--- src/rtl/interrupt_sequencer_pkg.sv ---
// rtl/interrupt_sequencer_pkg.sv - shared constants for the interrupt sequencer
package interrupt_sequencer_pkg;

    localparam int VEC_W_DEFAULT = 5;
    localparam int IDX_W         = 3;
    localparam int VEC_DATA_W    = 8;

    localparam logic [1:0] ST_IDLE = 2'd0;
    localparam logic [1:0] ST_PEND = 2'd1;
    localparam logic [1:0] ST_ACK1 = 2'd2;

    localparam logic [IDX_W-1:0] SPURIOUS_IDX = 3'd7;

    function automatic logic [7:0] lowest_onehot(input logic [7:0] v);
        return v & (~v + 8'd1);
    endfunction

endpackage

--- src/rtl/pic_winner_select.sv ---
// rtl/pic_winner_select.sv - eligibility mask and lowest-index winner pick
module pic_winner_select
    import interrupt_sequencer_pkg::*;
(
    input  logic [7:0]       irr,
    input  logic [7:0]       imr,
    input  logic [7:0]       isr,
    output logic             any_eligible,
    output logic [IDX_W-1:0] winner
);

    logic [7:0] prio_mask;
    logic [7:0] eligible;
    logic       blocked;
    logic       found;

    always_comb begin
        prio_mask = 8'd0;
        blocked   = 1'b0;
        // A request is blocked by any in-service bit at its own or a higher priority.
        for (int i = 0; i < 8; i++) begin
            blocked      = blocked | isr[i];
            prio_mask[i] = ~blocked;
        end
        eligible     = irr & ~imr & prio_mask;
        any_eligible = |eligible;
        winner       = '0;
        found        = 1'b0;
        for (int i = 0; i < 8; i++) begin
            if (eligible[i] && !found) begin
                winner = IDX_W'(i);
                found  = 1'b1;
            end
        end
    end

endmodule

--- src/rtl/interrupt_sequencer.sv ---
// rtl/interrupt_sequencer.sv - 8-line priority interrupt controller with two-pulse INTA sequence
module interrupt_sequencer
    import interrupt_sequencer_pkg::*;
#(
    parameter int VEC_W = VEC_W_DEFAULT
) (
    input  logic                  clk,
    input  logic                  rst_n,
    input  logic [7:0]            ir,
    input  logic                  ltim,
    input  logic                  imr_wr,
    input  logic [7:0]            imr_data,
    input  logic                  aeoi,
    input  logic                  eoi_cmd,
    input  logic                  eoi_specific,
    input  logic [2:0]            eoi_level,
    input  logic [VEC_W-1:0]      vector_base,
    input  logic                  inta_n,
    output logic                  int_o,
    output logic                  vec_valid,
    output logic [VEC_DATA_W-1:0] vec_data,
    output logic [7:0]            irr,
    output logic [7:0]            isr,
    output logic [7:0]            imr
);

    logic [1:0]       state;
    logic [7:0]       ir_prev;
    logic             inta_prev;
    logic [IDX_W-1:0] win_q;
    logic             spurious_q;

    logic             any_eligible;
    logic [IDX_W-1:0] winner;
    logic             inta_fall;
    logic             first_ack;
    logic             take;
    logic             second_ack;
    logic [7:0]       win_onehot;
    logic [7:0]       isr_set;
    logic [7:0]       irr_clr;
    logic [7:0]       eoi_clr;
    logic [7:0]       aeoi_clr;
    logic [7:0]       isr_next;
    logic [7:0]       irr_next;

    pic_winner_select u_winner (
        .irr          (irr),
        .imr          (imr),
        .isr          (isr),
        .any_eligible (any_eligible),
        .winner       (winner)
    );

    always_comb begin
        inta_fall  = inta_prev & ~inta_n;
        first_ack  = (state == ST_PEND) && inta_fall;
        take       = first_ack && any_eligible;
        second_ack = (state == ST_ACK1) && inta_fall;
        win_onehot = 8'd1 << winner;
        isr_set    = take ? win_onehot : 8'd0;
        irr_clr    = (take && !ltim) ? win_onehot : 8'd0;
        eoi_clr    = 8'd0;
        if (eoi_cmd) begin
            eoi_clr = eoi_specific ? (8'd1 << eoi_level) : lowest_onehot(isr);
        end
        aeoi_clr   = (second_ack && aeoi && !spurious_q) ? (8'd1 << win_q) : 8'd0;
        // Sets are OR-ed in last so they win over same-cycle clears.
        isr_next   = (isr & ~(eoi_clr | aeoi_clr)) | isr_set;
        irr_next   = ltim ? ir : ((irr & ~irr_clr) | (ir & ~ir_prev));
    end

    always_ff @(posedge clk or negedge rst_n) begin
        if (!rst_n) begin
            state      <= ST_IDLE;
            ir_prev    <= 8'd0;
            inta_prev  <= 1'b1;
            win_q      <= '0;
            spurious_q <= 1'b0;
            irr        <= 8'd0;
            isr        <= 8'd0;
            imr        <= 8'hFF;
            int_o      <= 1'b0;
            vec_valid  <= 1'b0;
            vec_data   <= '0;
        end else begin
            ir_prev   <= ir;
            inta_prev <= inta_n;
            irr       <= irr_next;
            isr       <= isr_next;
            if (imr_wr) begin
                imr <= imr_data;
            end
            int_o     <= any_eligible &&
                         ((state == ST_IDLE) || ((state == ST_PEND) && !inta_fall));
            vec_valid <= second_ack;
            if (second_ack) begin
                vec_data <= VEC_DATA_W'({vector_base, win_q});
            end
            case (state)
                ST_IDLE: begin
                    if (any_eligible) begin
                        state <= ST_PEND;
                    end
                end
                ST_PEND: begin
                    if (inta_fall) begin
                        state      <= ST_ACK1;
                        win_q      <= take ? winner : SPURIOUS_IDX;
                        spurious_q <= !any_eligible;
                    end else if (!any_eligible) begin
                        state <= ST_IDLE;
                    end
                end
                ST_ACK1: begin
                    if (inta_fall) begin
                        state <= ST_IDLE;
                    end
                end
                default: state <= ST_IDLE;
            endcase
        end
    end

endmodule

--- config.mk ---
export PLATFORM = asap7
export DESIGN_NAME = interrupt_sequencer
export DESIGN_NICKNAME = d
export VERILOG_FILES = /design/src/rtl/interrupt_sequencer_pkg.sv /design/src/rtl/pic_winner_select.sv /design/src/rtl/interrupt_sequencer.sv
export SDC_FILE = /design/constraint.sdc
export NUM_CORES = 1
export LEC_CHECK = 0
export BUFFER_PORTS_ARGS = -buffer_cell BUFx2_ASAP7_75t_R
export CAP_MARGIN = 30
export CORE_MARGIN = 2
export CORE_UTILIZATION = 55
export CORNER = TC
export CTS_CLUSTER_DIAMETER = 50
export DETAILED_ROUTE_END_ITERATION = 8
export PLACE_DENSITY = 0.82
export SYNTH_ARGS = -nofsm -noshare
export SYNTH_HDL_FRONTEND = slang
export SYNTH_HIERARCHICAL = 1
export SYNTH_MINIMUM_KEEP_SIZE = 0
export SYNTH_SLANG_ARGS = --single-unit
export TNS_END_PERCENT = 100
--- constraint.sdc ---
# times in ps, capacitances in fF
create_clock -name clk -period 530 [get_ports clk]
set_clock_uncertainty 15 [all_clocks]
set_input_delay 159 -clock clk [delete_from_list [all_inputs] [get_ports clk]]
set_output_delay 159 -clock clk [all_outputs]
set_load 0.5 [all_outputs]
==> results of run 1 <==
## layout by cell type (no fill, tap or decap), drive strengths merged
cell | synthesis | final
AND2 | 11 | 11
AND3 | 7 | 7
AND4 | 13 | 13
AND5 | 2 | 2
AO21 | 20 | 20
AO221 | 1 | 1
AO32 | 10 | 10
AO33 | 2 | 2
AOI21 | 2 | 2
BUF | 7 | 73
DFFASRHQN | 49 | 49
INV | 61 | 62
NAND2 | 13 | 13
NAND3 | 1 | 1
NOR2 | 14 | 14
NOR3 | 1 | 1
OA21 | 11 | 11
OA211 | 1 | 1
OA22 | 1 | 1
OA33 | 1 | 1
OAI21 | 10 | 10
OR2 | 11 | 11
OR3 | 19 | 19
OR4 | 4 | 4
OR5 | 1 | 1
TIEHI | 1 | 49
## stage by stage
stage	hold slack, ps	std cells	util (%)	power [mW]	cell area (sq um)
3_5_place_dp	54.9	439	71.0	0.344	45.3
5_1_grt	55.0	447	72.3	0.417	46.2
4_1_cts	53.0	447	72.3	0.402	46.2
6_report	53.4	447	72.3	0.401	46.2
2_1_floorplan	53.7	322	-	0.299	39.5
3_3_place_gp	55.1	439	71.0	0.342	45.3
## area by class of cell
type / instances / area [sq um] / area share [%]
Sequential cell: 49 / 18.6 / 40.2
Multi-Input combinational cell: 156 / 15.4 / 33.3
Tap cell: 58 / 1.69 / 3.66
Inverter: 61 / 2.73 / 5.90
Timing Repair Buffer: 66 / 4.83 / 10.4
Clock buffer: 7 / 0.744 / 1.61
Clock inverter: 1 / 0.102 / 0.221
Tie cell: 49 / 2.14 / 4.64
## cells by family (layout without fill, tap and decap cells)
group / Yosys count / count (layout) / synth area share (%)
AOI/OAI and AO/OA: 59 / 59 / 16.8
buffers and inverters: 68 / 135 / 9.05
DFF: 49 / 49 / 49.7
other: 1 / 49 / 0.117
and+or+nand+nor: 97 / 97 / 24.3
## per-layer routing
layer | routed length (um) | GRT usage, %
M5 | 46 | 2.53
M4 | 114 | 2.73
M3 | 393 | 13.7
M7 | 0 | 0
M6 | 0 | 0
M2 | 286 | 15.1
## tightest hold or removal path, stage by stage (launching register included)
cell and delay [ps]:
DFFASRHQNx1 59, INVx1 10, AO21x1 22
## sequential cells by signal, summed over array words and instances (netlist names), 2 cells and up
signal / flops
win_q: 3
state: 2
isr: 8
ir_prev: 8
vec_data: 8
imr: 8
irr: 8
## final timing paths
| path | start | end | slack, ps | depth (start not counted) |
|---|---|---|---|---|
| worst max-delay path | isr[0] | irr[7] | 68 | 10 |
| min in group asynchronous | rst_n | ir_prev[2] | 112 | 1 |
| worst min register to register | vec_data[6] | vec_data[6] | 53 | 2 |
| max in group asynchronous | rst_n | isr[1] | 288 | 2 |
| worst max register to register | isr[0] | irr[7] | 68 | 10 |
| worst min-delay path | vec_data[6] | vec_data[6] | 53 | 2 |
## where the power goes
| group | switching, mW | total (mW) | internal (mW) |
|---|---|---|---|
| Clock | 0.0350 | 0.0601 | 0.0251 |
| Combinational | 0.0996 | 0.189 | 0.0894 |
| Sequential | 0.0233 | 0.152 | 0.128 |
| Total | 0.158 | 0.401 | 0.243 |
==> results.ini, run 1 <==
[drt]
drc_errors=0
dr.pass1.iters=4
detail-route-antenna-nets=0
routed_wl_um=840
viasPerCell=6.45
vias=2883
post_drt_wl_per_cell_um=1.88
drt-initial-drc-count=95

[timing]
finalCritPeriodShare_pct=87.2
finalCriticalPeriod_ps=462
slew_headroom_pct=46.5
finalMaxSlewViolations=0
rsz0062_at_grt=no
hold_viol=0
finalSetupViolCount=0
totalNegativeSetupSlack_ps=0
worst_pin_slew_ps=171
setup_slack_ps=67.8
max_freq_ghz=2.16

[critical_path]
end_kind=register
cpLargestDelayFamily=simple AND/OR/NAND/NOR gates
arrival_ps=502
crit_fanout=8
crit_top_cell=OR3x1
crit_buf_inv=1
critPathMaxStageDelay_ps=88
slowest_stage=DFFASRHQNx1
worstPathCellList=INVx1, OR4x1, OR3x2, OR3x1, OA211x2, NAND2x2, NAND2x1, OR3x1, OR3x1, AO32x1
startpoint_type=register
required_ps=570
path_class=reg -> reg

[global_route]
grt-ovfl-total=0
grt_use_total_pct=6.96
grt_pass1_wl_um=1370
grt_pass1_vias=2720
grt_max_degree=38

[placement]
dpl.hpwl_um=705
place_congestion=0.598
io_buffers=65
pre_cts_ws_ps=80.9

[floorplanning]
die_area_sq_um=150
die_x_um=12.2
die_h_um=12.2
io_pins=66
initial_core_util_pct=58.6
coreArea_sq_um=63.8
rows=29

[clock_tree]
postCtsHoldBufs=0
cts.sinks=49
post-cts-setup-buffers=0
ctsResizeCount=0
clk_latency_ps=58
root_buffer=BUFx2
cts_buffers=5
clk_pin_slew_worst_paths_ps=45
clockBufferDepth=2
cts_htree_levels=2
cts_tree=built

[finish]
antenna_cells=0
drive_gt1_share_pct=30.8
nNetsFinal=420
syn2layout_area_growth_pct=23.6
nFillCells=351

[power_and_ir_drop]
ir_worst_vdd_v=0.00208
power_density_nw_per_um2=8680
p_leak_nw=30.1

[synthesis]
synth_cell_type_count=32
synthArstFlopShare_pct=100
synthFlopType=DFFASRHQNx1
synth.top_cells.by_count=59 x INVx1, 49 x DFFASRHQNx1, 20 x AO21x1
netlist_area_sq_um=37.4
synth_top_area_cell=DFFASRHQNx1
ys_seq_area_share_pct=49.7
synth.top_cell.area_share_pct=49.7
synth.most_common_cell=INVx1
synth_area_leaders=DFFASRHQNx1 50%, INVx1 6.9%, AO21x1 4.7%, OR3x1 4.0%, AND4x1 3.5%
synth_cells=274
synth-seq-cells=49
synth.avg_cell_area_sq_um=0.136
yosys_warnings=33

[flow_run]
max_cap_violations=0

[run_status]
status=finished, final reports clean

[min_path]
min_path_type=reg -> reg

No activity file was read; power rests on OpenSTA's default activity.
==> run 2, diff against run 1 <==
--- a/config.mk
+++ b/config.mk
@@ -15,7 +15,5 @@
 export PLACE_DENSITY = 0.82
 export SYNTH_ARGS = -nofsm -noshare
 export SYNTH_HDL_FRONTEND = slang
-export SYNTH_HIERARCHICAL = 1
-export SYNTH_MINIMUM_KEEP_SIZE = 0
 export SYNTH_SLANG_ARGS = --single-unit
 export TNS_END_PERCENT = 100
==> run 2 against run 1 <==
  * Synthesized area shrank 1.7%
  * Via count shrank 0.21%
  * Critical path depth shrank 5
  * Sequential share of layout area grew 0.76 points
  * Flip-flop and latch count is the same
  * Sequential power is essentially flat
  * Non-clock buffer count grew 1
  * Critical path type unchanged
  * Critical endpoint is now win_q[0]
  * Highest routed layer unchanged
==> results.ini, run 2 <==
[critical_path]
crit_fanout=9
crit_top_cell=AND4x1
reg2reg_depth=5
reg2reg_setup_slack_ps=157
end_kind=register
arrival_ps=403
required_ps=560
path_class=reg -> reg
crit_buf_inv=0
rr_startpoint=isr[0]
worstPathCellList=AND4x1, AND4x1, OR4x1, OAI21x1, OA31x2
worst_r2r_endpoint=win_q[0]
cpLargestDelayFamily=simple AND/OR/NAND/NOR gates
slowest_stage=DFFASRHQNx1
startpoint_type=register
critPathMaxStageDelay_ps=94

[timing]
max_freq_ghz=2.68
finalSetupViolCount=0
worst_pin_slew_ps=178
rsz0062_at_grt=no
finalMaxSlewViolations=0
totalNegativeSetupSlack_ps=0
hold_ws_ps=45.6
finalCriticalPeriod_ps=373
hold_viol=0
finalCritPeriodShare_pct=70.4
setup_slack_ps=157
slew_headroom_pct=44.2

[run_status]
status=finished, final reports clean

[placement]
pre_cts_ws_ps=153
place_congestion=0.589
io_buffers=65
dpl.hpwl_um=669

[clock_tree]
cts_htree_levels=2
clk_pin_slew_worst_paths_ps=47
clk_latency_ps=58
post-cts-setup-buffers=0
cts_buffers=5
cts_tree=built
postCtsHoldBufs=0
ctsResizeCount=0
root_buffer=BUFx2
cts.sinks=49
clockBufferDepth=2

[synthesis]
synth.top_cell.area_share_pct=50.6
ys_seq_area_share_pct=50.6
synth.avg_cell_area_sq_um=0.148
synthArstFlopShare_pct=100
synth.most_common_cell=DFFASRHQNx1
synth_area_leaders=DFFASRHQNx1 51%, INVx1 4.9%, NOR2x1 4.8%, AO32x1 4.8%, NAND2x1 4.3%
synth_cell_type_count=37
netlist_area_sq_um=36.7
synth.top_cells.by_count=49 x DFFASRHQNx1, 41 x INVx1, 20 x NOR2x1
synth_cells=249
synth_top_area_cell=DFFASRHQNx1
yosys_warnings=1
synthFlopType=DFFASRHQNx1
synth-seq-cells=49

[drt]
drc_errors=0
viasPerCell=6.83
dr.pass1.iters=4
drt-initial-drc-count=126
detail-route-antenna-nets=0
vias=2877
routed_wl_um=828
post_drt_wl_per_cell_um=1.97

[global_route]
grt-ovfl-total=0
grt_pass1_wl_um=1310
grt_use_total_pct=6.65
grt_max_degree=35
grt_pass1_vias=2567

[finish]
layout_common_cells=71 x BUFx2, 49 x DFFASRHQNx1, 49 x TIEHIx1
final_common_cell=BUFx2
final_util_pct=71.5
drive_gt1_share_pct=29.5
syn2layout_area_growth_pct=23.4
multi_input_area_sq_um=15.5
antenna_cells=0
nNetsFinal=394
nFillCells=372
regArea_sq_um=18.6

[min_path]
hold_depth=1
min_to=spurious_q
min_path_type=reg -> reg
hold_start=spurious_q

[floorplanning]
die_area_sq_um=148
rows=29
io_pins=66
die_h_um=12.2
coreArea_sq_um=63.4
die_x_um=12.2
initial_core_util_pct=57.9

[power_and_ir_drop]
power_density_nw_per_um2=7870
p_leak_nw=27.5
ir_worst_vdd_v=0.00184
p_total_mw=0.357

[flow_run]
max_cap_violations=0

==> run 2: worst max path at each step <==
stage	startpoint	endpoint	slack (ps)	cells after the start
final	isr[0]	win_q[0]	157	5
after global routing	isr[0]	win_q[0]	150	5
after CTS	isr[0]	win_q[0]	159	5
after detailed placement	inta_n	isr[7]	153	7
after global placement	inta_n	isr[7]	156	7
after floorplan	inta_n	irr[6]	172	5
==> run 2: logic make-up (layout without fill, tap and decap cells) <==
group | after synthesis | in the layout | synth area share (%)
and+or+nand+nor | 77 | 77 | 19.8
AOI/OAI and AO/OA | 70 | 70 | 22.3
buffers and inverters | 52 | 118 | 7.18
DFF | 49 | 49 | 50.6
other | 1 | 49 | 0.119
==> run 2: report_power, final <==
group	leakage (nW)	switching, mW	internal (mW)	total [mW]
clock network	0.614	0.0355	0.0134	0.0489
logic	18.4	0.0795	0.0773	0.157
registers	8.49	0.0258	0.125	0.151
==> run 2: final cells by class <==
class                      count  area share [%]
timing repair buffer          67            10.8
clock inverter                 2           0.386
inverter                      43            4.21
tie                           49            4.73
sequential                    49            41.0
multi-input combinational    147            34.2
tap                           58            3.73
clock buffer                   6           0.965
==> run 2: per-layer routing <==
| metal | up-vias | wire [um] | track usage, % |
|---|---|---|---|
| M7 | - | 0 | 0 |
| M2 | 1514 | 271 | 14.3 |
| M3 | 275 | 377 | 12.6 |
| M4 | 45 | 148 | 4.04 |
| M5 | 0 | 30 | 1.74 |
| M6 | 0 | 0 | 0 |
| M1 | 1043 | - | - |
==> run 2: per-stage QoR <==
| stage | cells | cell area, sq um |
|---|---|---|
| detailed placement | 413 | 44.7 |
| CTS | 421 | 45.3 |
| global placement | 413 | 44.7 |
| global route | 421 | 45.3 |
| finish | 421 | 45.3 |
| floorplan | 297 | 38.8 |
==> run 3, diff against run 2 <==
==> constraint.sdc (replaced) <==
# times in ps, capacitances in fF
create_clock -name clk -period 383 [get_ports clk]
set_clock_uncertainty 15 [all_clocks]
set_input_delay 114.9 -clock clk [delete_from_list [all_inputs] [get_ports clk]]
set_output_delay 114.9 -clock clk [all_outputs]
set_load 0.5 [all_outputs]
==> run 3 against run 2 <==
  * Hold slack lost 11 ps
  * Power grew 43%
  * Die area is the same
  * Global-route usage grew 0.12 points
  * Final area grew 1.1%
  * Worst setup slack lost 120 ps
  * Routed wire length shrank 1.6%
  * Largest cell class unchanged
==> results.ini, run 3 (same netlist as run 2, synthesis figures left out) <==
[run_status]
status=finished, final reports clean

[timing]
finalMaxSlewViolations=0
rsz0062_at_grt=no
hold_viol=0
slew_headroom_pct=59.4
finalSetupViolCount=0
max_freq_ghz=2.88
finalCriticalPeriod_ps=348
totalNegativeSetupSlack_ps=0
finalCritPeriodShare_pct=90.8
setup_slack_ps=35.3
worst_pin_slew_ps=130

[drt]
drc_errors=0
m2_length_um=279
wl_m3_um=372
viasPerCell=6.70
wl_m4_um=132
routed_wl_um=815
detail-route-antenna-nets=0
post_drt_wl_per_cell_um=1.92
vias=2849
drt-initial-drc-count=153
dr.pass1.iters=4

[critical_path]
crit_fanout=8
critPathMaxStageDelay_ps=94
path_class=reg -> reg
crit_buf_inv=0
startpoint_type=register
end_kind=register
worstPathCellList=AND2x4, AO33x2, OR4x1, OAI21x1, OA31x2
required_ps=416
arrival_ps=381
cpLargestDelayFamily=compound AO/OA/AOI/OAI gates
slowest_stage=DFFASRHQNx1
reg2reg_setup_slack_ps=35

[floorplanning]
initial_core_util_pct=57.9
die_area_sq_um=148
io_pins=66
rows=29
die_x_um=12.2
coreArea_sq_um=63.4
die_h_um=12.2

[power_and_ir_drop]
ir_worst_vdd_v=0.00269
p_sw_mw=0.196
p_int_mw=0.313
p_leak_nw=28.3
p_seq_share_pct=40.7
power_density_nw_per_um2=11100
switching_share_pct=38.5
combPwrFrac_pct=43.9
p_clk_share_pct=15.5

[finish]
final_util_pct=72.3
final_area_sq_um=45.8
syn2layout_area_growth_pct=24.8
antenna_cells=0
nNetsFinal=398
nFillCells=367
layout.cells.non_filler=425
drive_gt1_share_pct=30.2
layout_common_cells=70 x BUFx2, 49 x DFFASRHQNx1, 49 x TIEHIx1
final_common_cell=BUFx2

[placement]
placedCellCount=417
place_congestion=0.578
pre_cts_ws_ps=41.6
place_area_sq_um=45.1
dpl.hpwl_um=677
io_buffers=65

[clock_tree]
clockBufferDepth=2
cts.sinks=49
postCtsHoldBufs=0
ctsResizeCount=0
root_buffer=BUFx2
cts_buffers=5
cts_tree=built
cts_htree_levels=2
clk_latency_ps=60
clk_pin_slew_worst_paths_ps=47
post-cts-setup-buffers=0

[global_route]
grt_pass1_vias=2624
grt-ovfl-total=0
grt_max_degree=26
grt_use_total_pct=6.76
grt_pass1_wl_um=1320

[flow_run]
max_cap_violations=0

[min_path]
min_path_type=in -> reg

-- run 3: cell types whose count changed in the layout (fill, tap and decap cells not counted), sizes merged --
cell  before  now
BUF       73   77
-- run 3: final timing paths --
check                           cells past startpoint         end        from
worst min register to register                      1  spurious_q  spurious_q
worst max register to register                      5    win_q[0]      isr[0]
worst max-delay path                                5    win_q[0]      isr[0]
worst min-delay path                                1  ir_prev[6]       ir[6]
max in group asynchronous                           2      irr[5]       rst_n
min in group asynchronous                           1      irr[0]       rst_n
-- run 3: stage by stage --
step,hold WS [ps],total power [mW]
final,34.4,0.509
after CTS,33.1,0.511
after detailed placement,46.3,0.435
after global routing,29.6,0.529
after floorplan,43.3,0.375
after global placement,45.5,0.432
-- run 3: layout make-up --
class | instances | area [sq um] | area share (%)
inverters | 43 | 1.91 | 4.17
tie cells | 49 | 2.14 | 4.68
clock inverters | 2 | 0.204 | 0.445
flip-flops and latches | 49 | 18.6 | 40.5
clock buffers | 6 | 0.569 | 1.24
repair buffers | 71 | 5.26 | 11.5
multi-input cells | 147 | 15.5 | 33.8
well taps | 58 | 1.69 | 3.69
-- run 3: power groups by stage --
stage / Combinational [mW] / Clock [mW] / Sequential (mW)
final: 0.223 / 0.0787 / 0.207
after CTS: 0.224 / 0.0795 / 0.207
after global routing: 0.235 / 0.0842 / 0.210
after floorplan: 0.172 / 0 / 0.203
after global placement: 0.221 / 0 / 0.211
after detailed placement: 0.224 / 0 / 0.212
-- run 3: metal layers --
metal  track usage [%]  vias to the layer above  part of all wire, %
M5                2.13                        0                  3.8
M1                   -                     1051                    -
M4                3.56                       31                   16
M6                   0                        0                    0
M7                   0                        -                    0
M3                12.8                      257                   46
M2                14.8                     1510                   34
